$ cat src/rtl/serial_pkg.sv
// rtl/serial_pkg.sv - shared state encoding and sizing helpers for the serial adder datapath.
package serial_pkg;

  typedef enum logic [1:0] {
    IDLE  = 2'd0,
    CLEAR = 2'd1,
    SHIFT = 2'd2
  } state_e;

  localparam int DEFAULT_WIDTH = 8;

  // Bit index counter width; a 2-bit word still needs one counter bit.
  function automatic int cnt_width(input int width);
    return (width > 2) ? $clog2(width) : 1;
  endfunction

endpackage

$ cat src/rtl/serial_bit_counter.sv
// rtl/serial_bit_counter.sv - bit index counter with load-to-zero, enable and terminal flag at WIDTH-1.
module serial_bit_counter
  import serial_pkg::*;
#(
  parameter int  WIDTH = DEFAULT_WIDTH,
  localparam int CW    = cnt_width(WIDTH)
) (
  input  logic          clk,
  input  logic          reset,
  input  logic          clr,
  input  logic          en,
  output logic [CW-1:0] count,
  output logic          tc
);

  localparam logic [CW-1:0] LAST = CW'(WIDTH - 1);

  logic [CW-1:0] count_q, count_d;

  // Holds at the terminal value rather than wrapping; only clr restarts it.
  always_comb begin
    count_d = count_q;
    if (clr) begin
      count_d = '0;
    end else if (en && !tc) begin
      count_d = count_q + CW'(1);
    end
  end

  always_ff @(posedge clk or negedge reset) begin
    if (!reset) begin
      count_q <= '0;
    end else begin
      count_q <= count_d;
    end
  end

  assign count = count_q;
  assign tc    = (count_q == LAST);

endmodule

$ cat src/rtl/serial_operand_shifter.sv
// rtl/serial_operand_shifter.sv - parallel operand pair to LSB-first serial stream for the serial adder.
// Optional SERIAL_OPLOAD_PIPE_EN: accept the next pair during the last bit, removing the IDLE gap.
module serial_operand_shifter
  import serial_pkg::*;
#(
  parameter int WIDTH = DEFAULT_WIDTH
) (
  input  logic             clk,
  input  logic             reset,
  input  logic             in_valid,
  output logic             in_ready,
  input  logic [WIDTH-1:0] a_word,
  input  logic [WIDTH-1:0] b_word,
  input  logic             cin_word,
  output logic             a,
  output logic             b,
  output logic             cin,
  output logic             add_clr,
  output logic             bit_valid,
  output logic             last_bit
);

  localparam int CW = cnt_width(WIDTH);

  state_e           state_q, state_d;
  logic [WIDTH-1:0] a_sr_q, a_sr_d;
  logic [WIDTH-1:0] b_sr_q, b_sr_d;
  logic             cin_q, cin_d;
  logic             cnt_clr, cnt_en, cnt_tc;
  logic [CW-1:0]    cnt;
  logic             shifting;
  logic             load;

  serial_bit_counter #(.WIDTH(WIDTH)) u_bit_cnt (
    .clk   (clk),
    .reset (reset),
    .clr   (cnt_clr),
    .en    (cnt_en),
    .count (cnt),
    .tc    (cnt_tc)
  );

  assign shifting = (state_q == SHIFT);

`ifdef SERIAL_OPLOAD_PIPE_EN
  assign in_ready = (state_q == IDLE) || (shifting && cnt_tc);
`else
  assign in_ready = (state_q == IDLE);
`endif

  assign load = in_valid && in_ready;

  // A load overrides shifting; in the pipelined build it lands on the last bit's edge.
  always_comb begin
    state_d = state_q;
    a_sr_d  = a_sr_q;
    b_sr_d  = b_sr_q;
    cin_d   = cin_q;
    cnt_clr = 1'b0;
    cnt_en  = 1'b0;
    if (load) begin
      a_sr_d  = a_word;
      b_sr_d  = b_word;
      cin_d   = cin_word;
      cnt_clr = 1'b1;
      state_d = CLEAR;
    end else begin
      case (state_q)
        IDLE:  state_d = IDLE;
        CLEAR: state_d = SHIFT;
        SHIFT: begin
          a_sr_d = {1'b0, a_sr_q[WIDTH-1:1]};
          b_sr_d = {1'b0, b_sr_q[WIDTH-1:1]};
          cnt_en = 1'b1;
          if (cnt_tc) begin
            state_d = IDLE;
          end
        end
        default: state_d = IDLE;
      endcase
    end
  end

  always_ff @(posedge clk or negedge reset) begin
    if (!reset) begin
      state_q <= IDLE;
      a_sr_q  <= '0;
      b_sr_q  <= '0;
      cin_q   <= 1'b0;
    end else begin
      state_q <= state_d;
      a_sr_q  <= a_sr_d;
      b_sr_q  <= b_sr_d;
      cin_q   <= cin_d;
    end
  end

  assign a         = shifting && a_sr_q[0];
  assign b         = shifting && b_sr_q[0];
  assign cin       = shifting && cin_q && (cnt == '0);
  assign add_clr   = (state_q == CLEAR);
  assign bit_valid = shifting;
  assign last_bit  = shifting && cnt_tc;

endmodule

$ cat config.mk
export PLATFORM = ihp-sg13g2
export DESIGN_NAME = serial_operand_shifter
export DESIGN_NICKNAME = d
export VERILOG_FILES = /design/src/rtl/serial_pkg.sv /design/src/rtl/serial_bit_counter.sv /design/src/rtl/serial_operand_shifter.sv
export SDC_FILE = /design/constraint.sdc
export NUM_CORES = 1
export LEC_CHECK = 0
export ABC_AREA = 0
export BUFFER_PORTS_ARGS = -buffer_cell sg13g2_buf_1
export CORE_MARGIN = 20
export CORE_UTILIZATION = 45
export DETAILED_ROUTE_END_ITERATION = 16
export PLACE_DENSITY = 0.78
export SLEW_MARGIN = 20
export SYNTH_ARGS = -nofsm -noshare
export SYNTH_HDL_FRONTEND = slang
export SYNTH_SLANG_ARGS = --single-unit
$ cat constraint.sdc
create_clock -name clk -period 0.91 [get_ports clk]
set_clock_uncertainty 0.2 [all_clocks]
set_input_delay 0.0455 -clock clk [delete_from_list [all_inputs] [get_ports clk]]
set_output_delay 0.0455 -clock clk [all_outputs]
set_load 0.005 [all_outputs]
; Word-level counts from Yosys, hierarchy flattened
; Cells that the tools add are included.
[classes]
mux = 12
n_addsub = 1
mul = 0
eq_ne = 4
shifts = 0
n_div = 0
n_lt_le_gt_ge = 0
reduce_logical = 12
n_bitwise = 0
[op_table]
columns = operator, n
row1 = $mux 8, 4
row2 = $logic_and 1x1->1, 7
row3 = $mux 3, 2
row4 = $mux 2, 2
row5 = $pmux 2 s2, 1
row6 = $reduce_bool 2->1, 2
row7 = $add 3x1->3 const B, 1
row8 = $eq 3x3->1 const B, 1
row9 = $logic_not 3->1, 1
row10 = $mux 1, 3
row11 = $ne 3x2->1 const B, 1
row12 = $eq 2x1->1 const B, 1
row13 = $eq 2x2->1 const B, 1
row14 = $logic_not 2->1, 1
row15 = $logic_not 1->1, 1
[word_totals]
word_cells = 34
latch_bits = 0
n_memories = 0
input_bits = 20
output_inout_bits = 7
register_bits = 22
ram_bits = 0
mem_bits_ro = 0

; Longest topological paths before layout
; Gate-level depths: netlist of run 1.
[depth]
depth_word = 6
ltp_mapped = 6
depth_no_buf = 5

; Cells and area by module
; From an unflattened synthesis of run 1, not the netlist that was laid out.
[hier_totals]
hier_cells = 121
hier_area_um2 = 1995.2
[modules_own_cells]
columns = mod, instances, seq_area_each_um2, cells_per_inst, area_per_inst_um2
row1 = serial_operand_shifter, 1, 930.8, 106, 1730.3
row2 = serial_bit_counter, 1, 147.0, 15, 264.9

; Least setup slack after synthesis of run 1
; OpenSTA, ideal clock, no wires.
[synth_path]
path_type = register -> register
startpoint = reg state_q[1]
endpoint = reg b_sr_q[3]
t_arrival_ns = 0.594
slack_ns = -0.011
period_less_slack_ns = 0.921
required_ns = 0.583
setup_ns = 0.127
n_path_buf = 2
stages_incl_launch_ff = 5
path_cell_list = dfrbpq_1 > buf_4 > buf_8 > a22oi_1 > o21ai_1
[synth_between]
elab_chain_len = 3
elab_cells_between_ends = 5
cone_classes = eq/ne: 1 / mux: 1 / reduce/logical: 3
[synth_rtl]
columns = item, line_no
row1 = start: declaration, serial_operand_shifter.sv:25  ; state_e state_q, state_d;
row2 = start signal: assignment, serial_operand_shifter.sv:91  ; state_q <= state_d;
row3 = $logic_not 2->1, serial_operand_shifter.sv:48  ; assign in_ready = (state_q == IDLE);
row4 = $logic_and 1x1->1, serial_operand_shifter.sv:51  ; assign load = in_valid && in_ready;
row5 = $mux 8 / $reduce_bool 2->1 (equally long branches), --
row6 = end signal: assignment, serial_operand_shifter.sv:93  ; b_sr_q <= b_sr_d;
row7 = end: declaration, serial_operand_shifter.sv:27  ; logic [WIDTH-1:0] b_sr_q, b_sr_d;
; Several ways; a longest one is shown, not always the timed one.
; A chain may end at the register's enable or synchronous reset.

; Final worst setup path of run 1
[layout_path]
startpoint = reg state_q[0]
endpoint = out in_ready
[layout_between]
elab_chain_len = 1
[layout_rtl]
columns = item, line_no
row1 = $logic_not 2->1, serial_operand_shifter.sv:48
row2 = end: declaration, serial_operand_shifter.sv:11  ; output logic in_ready,
; No other way between the ends.

==> flow_summary.json, run 1 <==
{
  "critPathBufInv": 5,
  "route.metal3.wl_um": 1940,
  "p_total_mw": 4.03,
  "dr.pass1.iters": 4,
  "layout.nets": 216,
  "cts_root_buf": "buf_2",
  "hold_violations": 0,
  "drv_cap": 0,
  "peakVddDrop_uv": 8210,
  "vias": 1167,
  "crit_type": "register to output port",
  "design.core.area_mm2": 0.00398,
  "drive_gt1_share_pct": 23.5,
  "pin_count": 27,
  "grt_first_pass_wirelength_um": 7580,
  "synth_comb_area_leader": "compound AO/OA/AOI/OAI gates",
  "crit_chain": "buf_8 > buf_4 > buf_16 > nor2_2 > buf_2 > buf_2",
  "cts.path.max_buffers": 2,
  "htreeDepth": 2,
  "overflow": 0,
  "place.gp.congestion": 0.508,
  "synth_compound_area_share_pct": 26.0,
  "avgSynthCellArea_um2": 18.0,
  "worst_slack_ns": -0.195,
  "clk_latency_ns": 0.20,
  "initial_utilization_pct": 49.7,
  "relSlewSlack_pct": 91.8,
  "synthFlopType": "dfrbpq_1",
  "critPathTopFamily": "buffers and inverters",
  "crit_path_max_incr_delay_ns": 0.19,
  "hold_ws_ns": 0.0159,
  "yosysWarnings": 1,
  "fmax_mhz": 905,
  "synth-simple-area-share_pct": 10.0,
  "drv_slew": 0,
  "area_growth_pct": 53.6,
  "crit_top_cell": "buf_2",
  "drtIter0Drc": 62,
  "dp_hpwl_um": 3170,
  "final_core_util_pct": 76.4,
  "dieArea_mm2": 0.0113,
  "place_worst_setup_slack_ns": -0.0933,
  "cts_sinks": 22,
  "grt_pass1_vias": 1200,
  "routed-wl-metal4_um": 320,
  "rows": 16,
  "yosysTopAreaCell": "dfrbpq_1",
  "n_tap_cell": 0,
  "violations": "setup timing",
  "fp.dieH_um": 106,
  "synthXorXnorAreaFrac_pct": 0,
  "hp-class": "input pin to asynchronous set/reset pin",
  "synthCells": 110,
  "wirelength_metal2_um": 2680,
  "ys_types": 24,
  "ys_top_cells_by_area": "dfrbpq_1 55%, o21ai_1 14%, a22oi_1 9.3%, buf_4 2.9%, buf_8 2.4%",
  "cts_tree": "built",
  "critPathLaunchType": "register",
  "critPathArrivalTime_ns": 0.86,
  "synthMuxAreaShare_pct": 0.918,
  "ant_nets": 0,
  "netlist.area_leader.share_pct": 54.5,
  "highest-signal-layer": "Metal4",
  "rsz0062_at_grt": "yes",
  "worstSetupEndpointType": "output port",
  "total_leakage_power_nw": 87.5,
  "rrSetupSlack_ns": -0.20,
  "setup_violations": 29,
  "totalWireLength_um": 4940,
  "yosysSeqAreaShare_pct": 54.5,
  "path_max_fanout": 7,
  "yosysMostFrequentCell": "o21ai_1",
  "drc": 0,
  "track_usage_pct": 6.30,
  "diodes": 0,
  "worstMarginPinSlew_ns": 0.206,
  "via_per_inst": 5.95,
  "synth_area_mm2": 0.00198,
  "drv_fanout": 0,
  "numCtsBuffers": 5,
  "antenna_found_initial": 0,
  "required_ns": 0.66,
  "status": "finished with violations",
  "grt_max_degree": 9,
  "synth_common_cells": "30 x o21ai_1, 22 x dfrbpq_1, 17 x a22oi_1, 5 x a21oi_1, 4 x buf_4",
  "fin_crit_ns": 1.11,
  "critPathSlowestCell": "dfrbpq_1",
  "yosys_register_bits": 22,
  "die_x_um": 106,
  "place.port_buffers": 26,
  "syn_nets": 130,
  "clk_pin_slew_ns": 0.07,
  "power_density_mw_per_mm2": 1330,
  "avgRoutedWirePerCell_um": 25.2,
  "timing.final.crit_share_pct": 121
}
## routing by layer
metal   vias up  track usage [%]
Metal5        -                0
Metal4        0            0.439
Metal3       37             8.56
Metal2      538             17.4
Metal1      592                -
## flip-flops by register name (all words and copies together) (netlist names)
register	cells
state_q	2
u_bit_cnt.count	3
a_sr_q	8
b_sr_q	8
cin_q	1
## final cells by class
cell class,count,area [um^2]
clock buffer,5,45.4
clock inverter,2,10.9
fill,166,940
inverter,5,45.4
multi-input combinational,75,757
sequential,22,1080
timing repair buffer,87,1100
## cell families after synthesis
| logic type | after synthesis |
|---|---|
| AOI/OAI and AO/OA | 53 |
| DFF | 22 |
| muxes | 1 |
| and+or+nand+nor | 21 |
| buffers and inverters | 13 |
## what timing repair did
item / CTS / global route
setup endpoints to repair: 25 / 28
setup buffers: 10 / 8
cloned: 0 / 0
resized for setup: 22 / 16
endpoints found under the hold margin: 20 / 0
hold buffers: 20 / 0
pin swaps: 7 / 8
## report_power, final
group	internal [mW]	switching [mW]
combinational	0.918	0.720
sequential	1.87	0.194
clock	0.117	0.210
## metrics by stage
| stage | instance area [um^2] | TNS, ns | cells |
|---|---|---|---|
| 4_1_cts | 2900 | -2.74 | 192 |
| 2_1_floorplan | 1990 | 0 | 110 |
| 3_5_place_dp | 2350 | -0.643 | 156 |
| 3_3_place_gp | 2350 | -0.174 | 156 |
| 5_1_grt | 3040 | -5.21 | 196 |
| 6_report | 3040 | -3.81 | 196 |
## worst register-to-register path: stages, from the launching register on
cell	delay, ns
dfrbpq_1	0.19
buf_8	0.08
buf_4	0.08
buf_16	0.08
buf_16	0.07
buf_8	0.08
o21ai_1	0.12
o21ai_1	0.08
## final timing paths
kind                                             start                        endpoint  cells after the start
worst max-delay path            state_q[0]$_DFFE_PN0P_                        in_ready                      6
worst min-delay path                             reset           a_sr_q[3]$_DFFE_PN0P_                      2
worst max register to register  state_q[0]$_DFFE_PN0P_           b_sr_q[6]$_DFFE_PN0P_                      7
worst min register to register   b_sr_q[5]$_DFFE_PN0P_           b_sr_q[5]$_DFFE_PN0P_                      2
max in group asynchronous                        reset           b_sr_q[7]$_DFFE_PN0P_                      2
min in group clk                              in_valid  u_bit_cnt.count[2]$_DFFE_PN0P_                      5
## cell usage in the layout, fill, tap and decap left out
| cell type | netlist | final |
|---|---|---|
| inv_4 | 1 | 1 |
| buf_1 | 0 | 39 |
| and4_1 | 1 | 1 |
| nand2_2 | 1 | 1 |
| inv_1 | 3 | 5 |
| nor2b_1 | 2 | 1 |
| a21o_1 | 1 | 1 |
| dfrbpq_1 | 22 | 20 |
| buf_16 | 0 | 2 |
| nor2b_2 | 1 | 2 |
| a22oi_1 | 17 | 17 |
| dlygate4sd3_1 | 0 | 20 |
| nand2_1 | 3 | 3 |
| nor2_2 | 2 | 3 |
| a21oi_2 | 0 | 2 |
| nor4_1 | 1 | 1 |
| dfrbpq_2 | 0 | 2 |
| o21ai_1 | 30 | 30 |
| buf_8 | 2 | 10 |
| and2_1 | 3 | 3 |
| buf_4 | 4 | 3 |
| mux2_1 | 1 | 1 |
| nand2b_1 | 1 | 1 |
| nand3_1 | 3 | 3 |
| inv_8 | 1 | 1 |
| buf_2 | 2 | 18 |
| a21oi_1 | 5 | 3 |
| nor2_1 | 2 | 1 |
| nor3_2 | 0 | 1 |
Power figures use the tool's default switching activity.
==> run 2: changes to the inputs <==
CELL_PAD_IN_SITES_DETAIL_PLACEMENT = 1   (was not set)
CELL_PAD_IN_SITES_GLOBAL_PLACEMENT = 1   (was not set)
CORE_UTILIZATION = 38   (was 45)
PLACE_DENSITY = 0.81   (was 0.78)
REMOVE_ABC_BUFFERS = 1   (was not set)
==> flow_summary.json, run 2 (synthesis gave the netlist of run 1 again) <==
{
  "grt_pass1_vias": 1164,
  "critPathArrivalTime_ns": 0.84,
  "n_tap_cell": 0,
  "overflow": 0,
  "diodes": 0,
  "dieArea_mm2": 0.0126,
  "fin_crit_ns": 1.09,
  "power_density_mw_per_mm2": 1360,
  "area_growth_pct": 57.7,
  "layout.nets": 220,
  "clk_latency_ns": 0.20,
  "vias": 1161,
  "dr.pass1.iters": 4,
  "totalWireLength_um": 5280,
  "drv_cap": 0,
  "crit_path_max_incr_delay_ns": 0.19,
  "crit_type": "register to output port",
  "clk_pin_slew_ns": 0.04,
  "pin_count": 27,
  "worst_slack_ns": -0.176,
  "cts_sinks": 22,
  "critPathSlowestCell": "dfrbpq_1",
  "setup_tns_ns": -3.75,
  "place_area_mm2": 0.00241,
  "place.gp.congestion": 0.508,
  "via_per_inst": 5.81,
  "design.core.area_mm2": 0.00487,
  "final_cell_mix": "40 x buf_1, 30 x o21ai_1, 21 x dfrbpq_1, 20 x dlygate4sd3_1, 17 x a22oi_1",
  "die_x_um": 112,
  "route.metal3.wl_um": 2160,
  "wirelength_metal2_um": 3020,
  "routed-wl-metal4_um": 105,
  "initial_utilization_pct": 40.6,
  "fmax_mhz": 921,
  "drv_fanout": 0,
  "fp.dieH_um": 112,
  "status": "finished with violations",
  "min_from": "in_valid",
  "track_usage_pct": 5.90,
  "avgRoutedWirePerCell_um": 26.4,
  "setup_violations": 28,
  "hp-class": "input pin to register",
  "grt_first_pass_wirelength_um": 7870,
  "layout.cells.most_common": "buf_1",
  "drtIter0Drc": 107,
  "critPathBufInv": 5,
  "worstSetupEndpointType": "output port",
  "cts_tree": "built",
  "numCtsBuffers": 5,
  "critPathTopFamily": "buffers and inverters",
  "design_area_mm2": 0.00312,
  "hold_violations": 1,
  "relSlewSlack_pct": 94.6,
  "rows": 18,
  "cts_root_buf": "buf_4",
  "worstMarginPinSlew_ns": 0.136,
  "place.port_buffers": 26,
  "rsz0062_at_grt": "yes",
  "path_max_fanout": 2,
  "total_leakage_power_nw": 118,
  "critPathLaunchType": "register",
  "ant_nets": 0,
  "cts.path.max_buffers": 2,
  "htreeDepth": 2,
  "r2r-start": "state_q[0]$_DFFE_PN0P_",
  "hold_ws_ns": -0.0110,
  "antenna_found_initial": 0,
  "timing.final.crit_share_pct": 119,
  "crit_chain": "buf_8 > inv_8 > buf_1 > buf_16 > nor2_2 > buf_2",
  "peakVddDrop_uv": 16100,
  "grt_max_degree": 9,
  "drv_slew": 0,
  "drc": 0,
  "crit_start": "state_q[0]$_DFFE_PN0P_",
  "dp_hpwl_um": 3600,
  "drive_gt1_share_pct": 24.0,
  "violations": "hold timing, setup timing",
  "required_ns": 0.66
}
[run 2: cell count changes in the layout (fill, tap and decap cells not counted)]
cell | before | now
buf_4 | 3 | 7
buf_2 | 18 | 15
buf_8 | 10 | 12
a21oi_1 | 3 | 4
a21oi_2 | 2 | 1
buf_1 | 39 | 40
dfrbpq_1 | 20 | 21
dfrbpq_2 | 2 | 1
nor2_1 | 1 | 0
nor2_2 | 3 | 4
[run 2: where the power goes]
group	internal, mW	total, mW	switching (mW)
combinational	0.978	1.74	0.763
sequential	1.88	2.06	0.183
clock	0.209	0.427	0.218
[run 2: final timing paths]
kind | endpoint | slack (ns) | cells after the start
worst min-delay path | state_q[0]$_DFFE_PN0P_ | -0.01 | 3
worst max-delay path | add_clr | -0.18 | 6
min in group asynchronous | a_sr_q[6]$_DFFE_PN0P_ | 0.03 | 2
worst max register to register | b_sr_q[0]$_DFFE_PN0P_ | -0.17 | 9
max in group asynchronous | a_sr_q[3]$_DFFE_PN0P_ | 0.08 | 3
worst min register to register | a_sr_q[3]$_DFFE_PN0P_ | 0.10 | 2
[run 2: worst reg2reg max path: stages (launching register included)]
cell and delay (ns):
dfrbpq_1 0.18, buf_8 0.08, inv_8 0.02, nand2_2 0.07, inv_4 0.04, buf_8 0.07, buf_1 0.08, buf_8 0.08
a22oi_1 0.06, o21ai_1 0.06
[run 2: repair_timing]
action / CTS / global route
setup buffers: 11 / 7
endpoints found under the hold margin: 21 / 1
pin swaps: 6 / 11
setup endpoints to repair: 26 / 28
hold buffers: 19 / 1
resized for setup: 19 / 17
gates cloned: 0 / 0
[run 2: layer usage]
layer   global-route usage, %  vias to the layer above  part of all wire [%]
Metal1                      -                      604                     -
Metal5                      0                        -                     0
Metal4                      0                        0                   2.0
Metal3                   8.11                       21                    41
Metal2                   16.7                      536                    57
[run 2: layout make-up]
class                      count  area [um^2]
multi-input combinational     75          755
clock inverter                 2         10.9
clock buffer                   5         72.6
timing repair buffer          91         1160
fill                         309         1750
inverter                       5         45.4
sequential                    22         1080
[run 2: through the flow]
step / util [%] / cells / hold slack, ns / setup WS [ns] / power, mW
2_1_floorplan: - / 102 / -0.0575 / -0.279 / 2.59
3_5_place_dp: 49.5 / 158 / 0.0247 / -0.0683 / 3.31
3_3_place_gp: 49.5 / 158 / 0.0182 / -0.00719 / 3.23
5_1_grt: 64.1 / 200 / -0.00638 / -0.231 / 4.45
4_1_cts: 61.2 / 194 / -0.0421 / -0.171 / 4.04
6_report: 64.1 / 200 / -0.0110 / -0.176 / 4.23
==> run 3: changes to the inputs <==
CAP_MARGIN = 40   (was not set)
PLACE_DENSITY = 0.82   (was 0.81)
SYNTH_HIERARCHICAL = 1   (was not set)
==> flow_summary.json, run 3 <==
{
  "status": "finished with violations",
  "violations": "setup timing",
  "drtIter0Drc": 62,
  "r2r-start": "state_q[0]$_DFFE_PN0P_",
  "power_density_mw_per_mm2": 1440,
  "crit_type": "register to register",
  "track_usage_pct": 6.04,
  "n_fill_cell": 338,
  "ant_nets": 0,
  "drv_cap": 0,
  "diodes": 0,
  "final_core_util_pct": 61.0,
  "worst_slack_ns": -0.197,
  "fp.dieH_um": 112,
  "yosysMostFrequentCell": "dfrbpq_1",
  "netlist.area_leader.share_pct": 54.0,
  "yosysTopAreaCell": "dfrbpq_1",
  "rrSetupSlack_ns": -0.20,
  "rows": 18,
  "relSlewSlack_pct": 89.2,
  "rsz0062_at_grt": "yes",
  "hp-class": "input pin to register",
  "ys_top_cells_by_area": "dfrbpq_1 54%, a22oi_1 8.7%, o21ai_1 6.4%, nand2b_1 5.9%, inv_1 4.6%",
  "multiInputGateArea_um2": 775,
  "peakVddDrop_uv": 10200,
  "layout.cells.most_common": "buf_1",
  "n_tap_cell": 0,
  "antenna_found_initial": 0,
  "via_per_inst": 5.83,
  "setup_violations": 29,
  "timing.final.crit_share_pct": 122,
  "initial_utilization_pct": 40.7,
  "numCtsBuffers": 5,
  "yosysSeqAreaShare_pct": 54.0,
  "dp_hpwl_um": 3300,
  "yosysWarnings": 4,
  "place.port_buffers": 26,
  "die_x_um": 112,
  "place.gp.congestion": 0.488,
  "cts.path.max_buffers": 2,
  "cts_root_buf": "buf_4",
  "vias": 1184,
  "hold_ws_ns": 0.0427,
  "worstMarginPinSlew_ns": 0.271,
  "area_growth_pct": 49.7,
  "design_area_mm2": 0.00299,
  "final_cell_mix": "38 x buf_1, 19 x dfrbpq_1, 18 x inv_1, 17 x dlygate4sd3_1, 16 x a22oi_1",
  "pin_count": 27,
  "dp.cells": 165,
  "layout.nets": 223,
  "design.core.area_mm2": 0.00490,
  "min_from": "in_valid",
  "fmax_mhz": 903,
  "place_area_mm2": 0.00235,
  "setup_tns_ns": -3.27,
  "totalWireLength_um": 5820,
  "drv_fanout": 0,
  "yosys_register_bits": 22,
  "grt_max_degree": 9,
  "worstSetupEndpointType": "register",
  "avgSynthCellArea_um2": 16.5,
  "dieArea_mm2": 0.0126,
  "cts_sinks": 22,
  "grt_pass1_vias": 1247,
  "layout.cells.non_filler": 203,
  "synth_common_cells": "22 x dfrbpq_1, 17 x inv_1, 16 x a22oi_1, 14 x o21ai_1, 13 x nand2b_1",
  "path_max_fanout": 3,
  "crit_start": "state_q[0]$_DFFE_PN0P_",
  "drive_gt1_share_pct": 24.1,
  "drc": 0,
  "hold_violations": 0,
  "clk_latency_ns": 0.20,
  "grt_first_pass_wirelength_um": 8150,
  "overflow": 0,
  "critPathArrivalTime_ns": 0.96,
  "synth_area_mm2": 0.00200,
  "htreeDepth": 2,
  "synthFlopType": "dfrbpq_1",
  "total_leakage_power_nw": 120,
  "clk_pin_slew_ns": 0.05,
  "dr.pass1.iters": 4,
  "avgRoutedWirePerCell_um": 28.7,
  "drv_slew": 0,
  "critPathLaunchType": "register",
  "required_ns": 0.77,
  "synthCells": 121,
  "fin_crit_ns": 1.11,
  "regArea_mm2": 0.00108,
  "cts_tree": "built",
  "ys_types": 26
}
## run 3: changes by cell type in the layout (fill, tap and decap cells not counted), moves of 3 or more
cell	change
inv_1	+13
nand2b_1	+10
nor2b_1	+4
dlygate4sd3_1	-3
o21ai_1	-16
## run 3: power by group
part	internal [mW]	switching [mW]
sequential	1.92	0.188
clock	0.209	0.235
combinational	0.908	0.848
total	3.04	1.27
## run 3: cell families after synthesis
family,synth area share (%)
compound gates,17.4
buf+inv,9.00
flops,54.0
mux,0.909
simple gates,18.6
## run 3: area by class of cell
class	instances	share of cell area, %
sequential	22	36.2
timing repair buffer	80	31.1
multi-input combinational	75	25.9
inverter	19	3.89
clock buffer	5	2.43
clock inverter	2	0.364
## run 3: routing by layer
layer | GRT usage [%] | routed length [um]
Metal3 | 8.19 | 2230
Metal5 | 0 | 10
Metal4 | 0.271 | 212
Metal2 | 16.9 | 3370
## run 3: per-stage QoR
stage	total power, mW	worst slack, ns
floorplan	2.74	-0.185
detailed placement	3.28	-0.0872
CTS	3.98	-0.142
global route	4.52	-0.247
global placement	3.21	-0.0508
finish	4.31	-0.197
## run 3: timing repair
action | in CTS | in global routing
gates resized for setup | 26 | 14
setup buffers | 12 | 4
endpoints found under the setup margin | 29 | 29
pin swaps | 6 | 10
endpoints found under the hold margin | 17 | 0
hold buffers | 17 | 0
## run 3: final timing paths
path,end,depth (start not counted)
max,a_sr_q[5]$_DFFE_PN0P_,5
min,b_sr_q[0]$_DFFE_PN0P_,4
max reg2reg,a_sr_q[5]$_DFFE_PN0P_,5
min reg2reg,a_sr_q[2]$_DFFE_PN0P_,2
max in group asynchronous,u_bit_cnt/count[0]$_DFFE_PN0P_,2
min in group asynchronous,b_sr_q[4]$_DFFE_PN0P_,1
## run 3: worst max-delay path, stage by stage, from the launching register on
cell	delay, ns
dfrbpq_2	0.20
buf_2	0.08
buf_8	0.08
or2_2	0.17
buf_1	0.10
a221oi_1	0.14
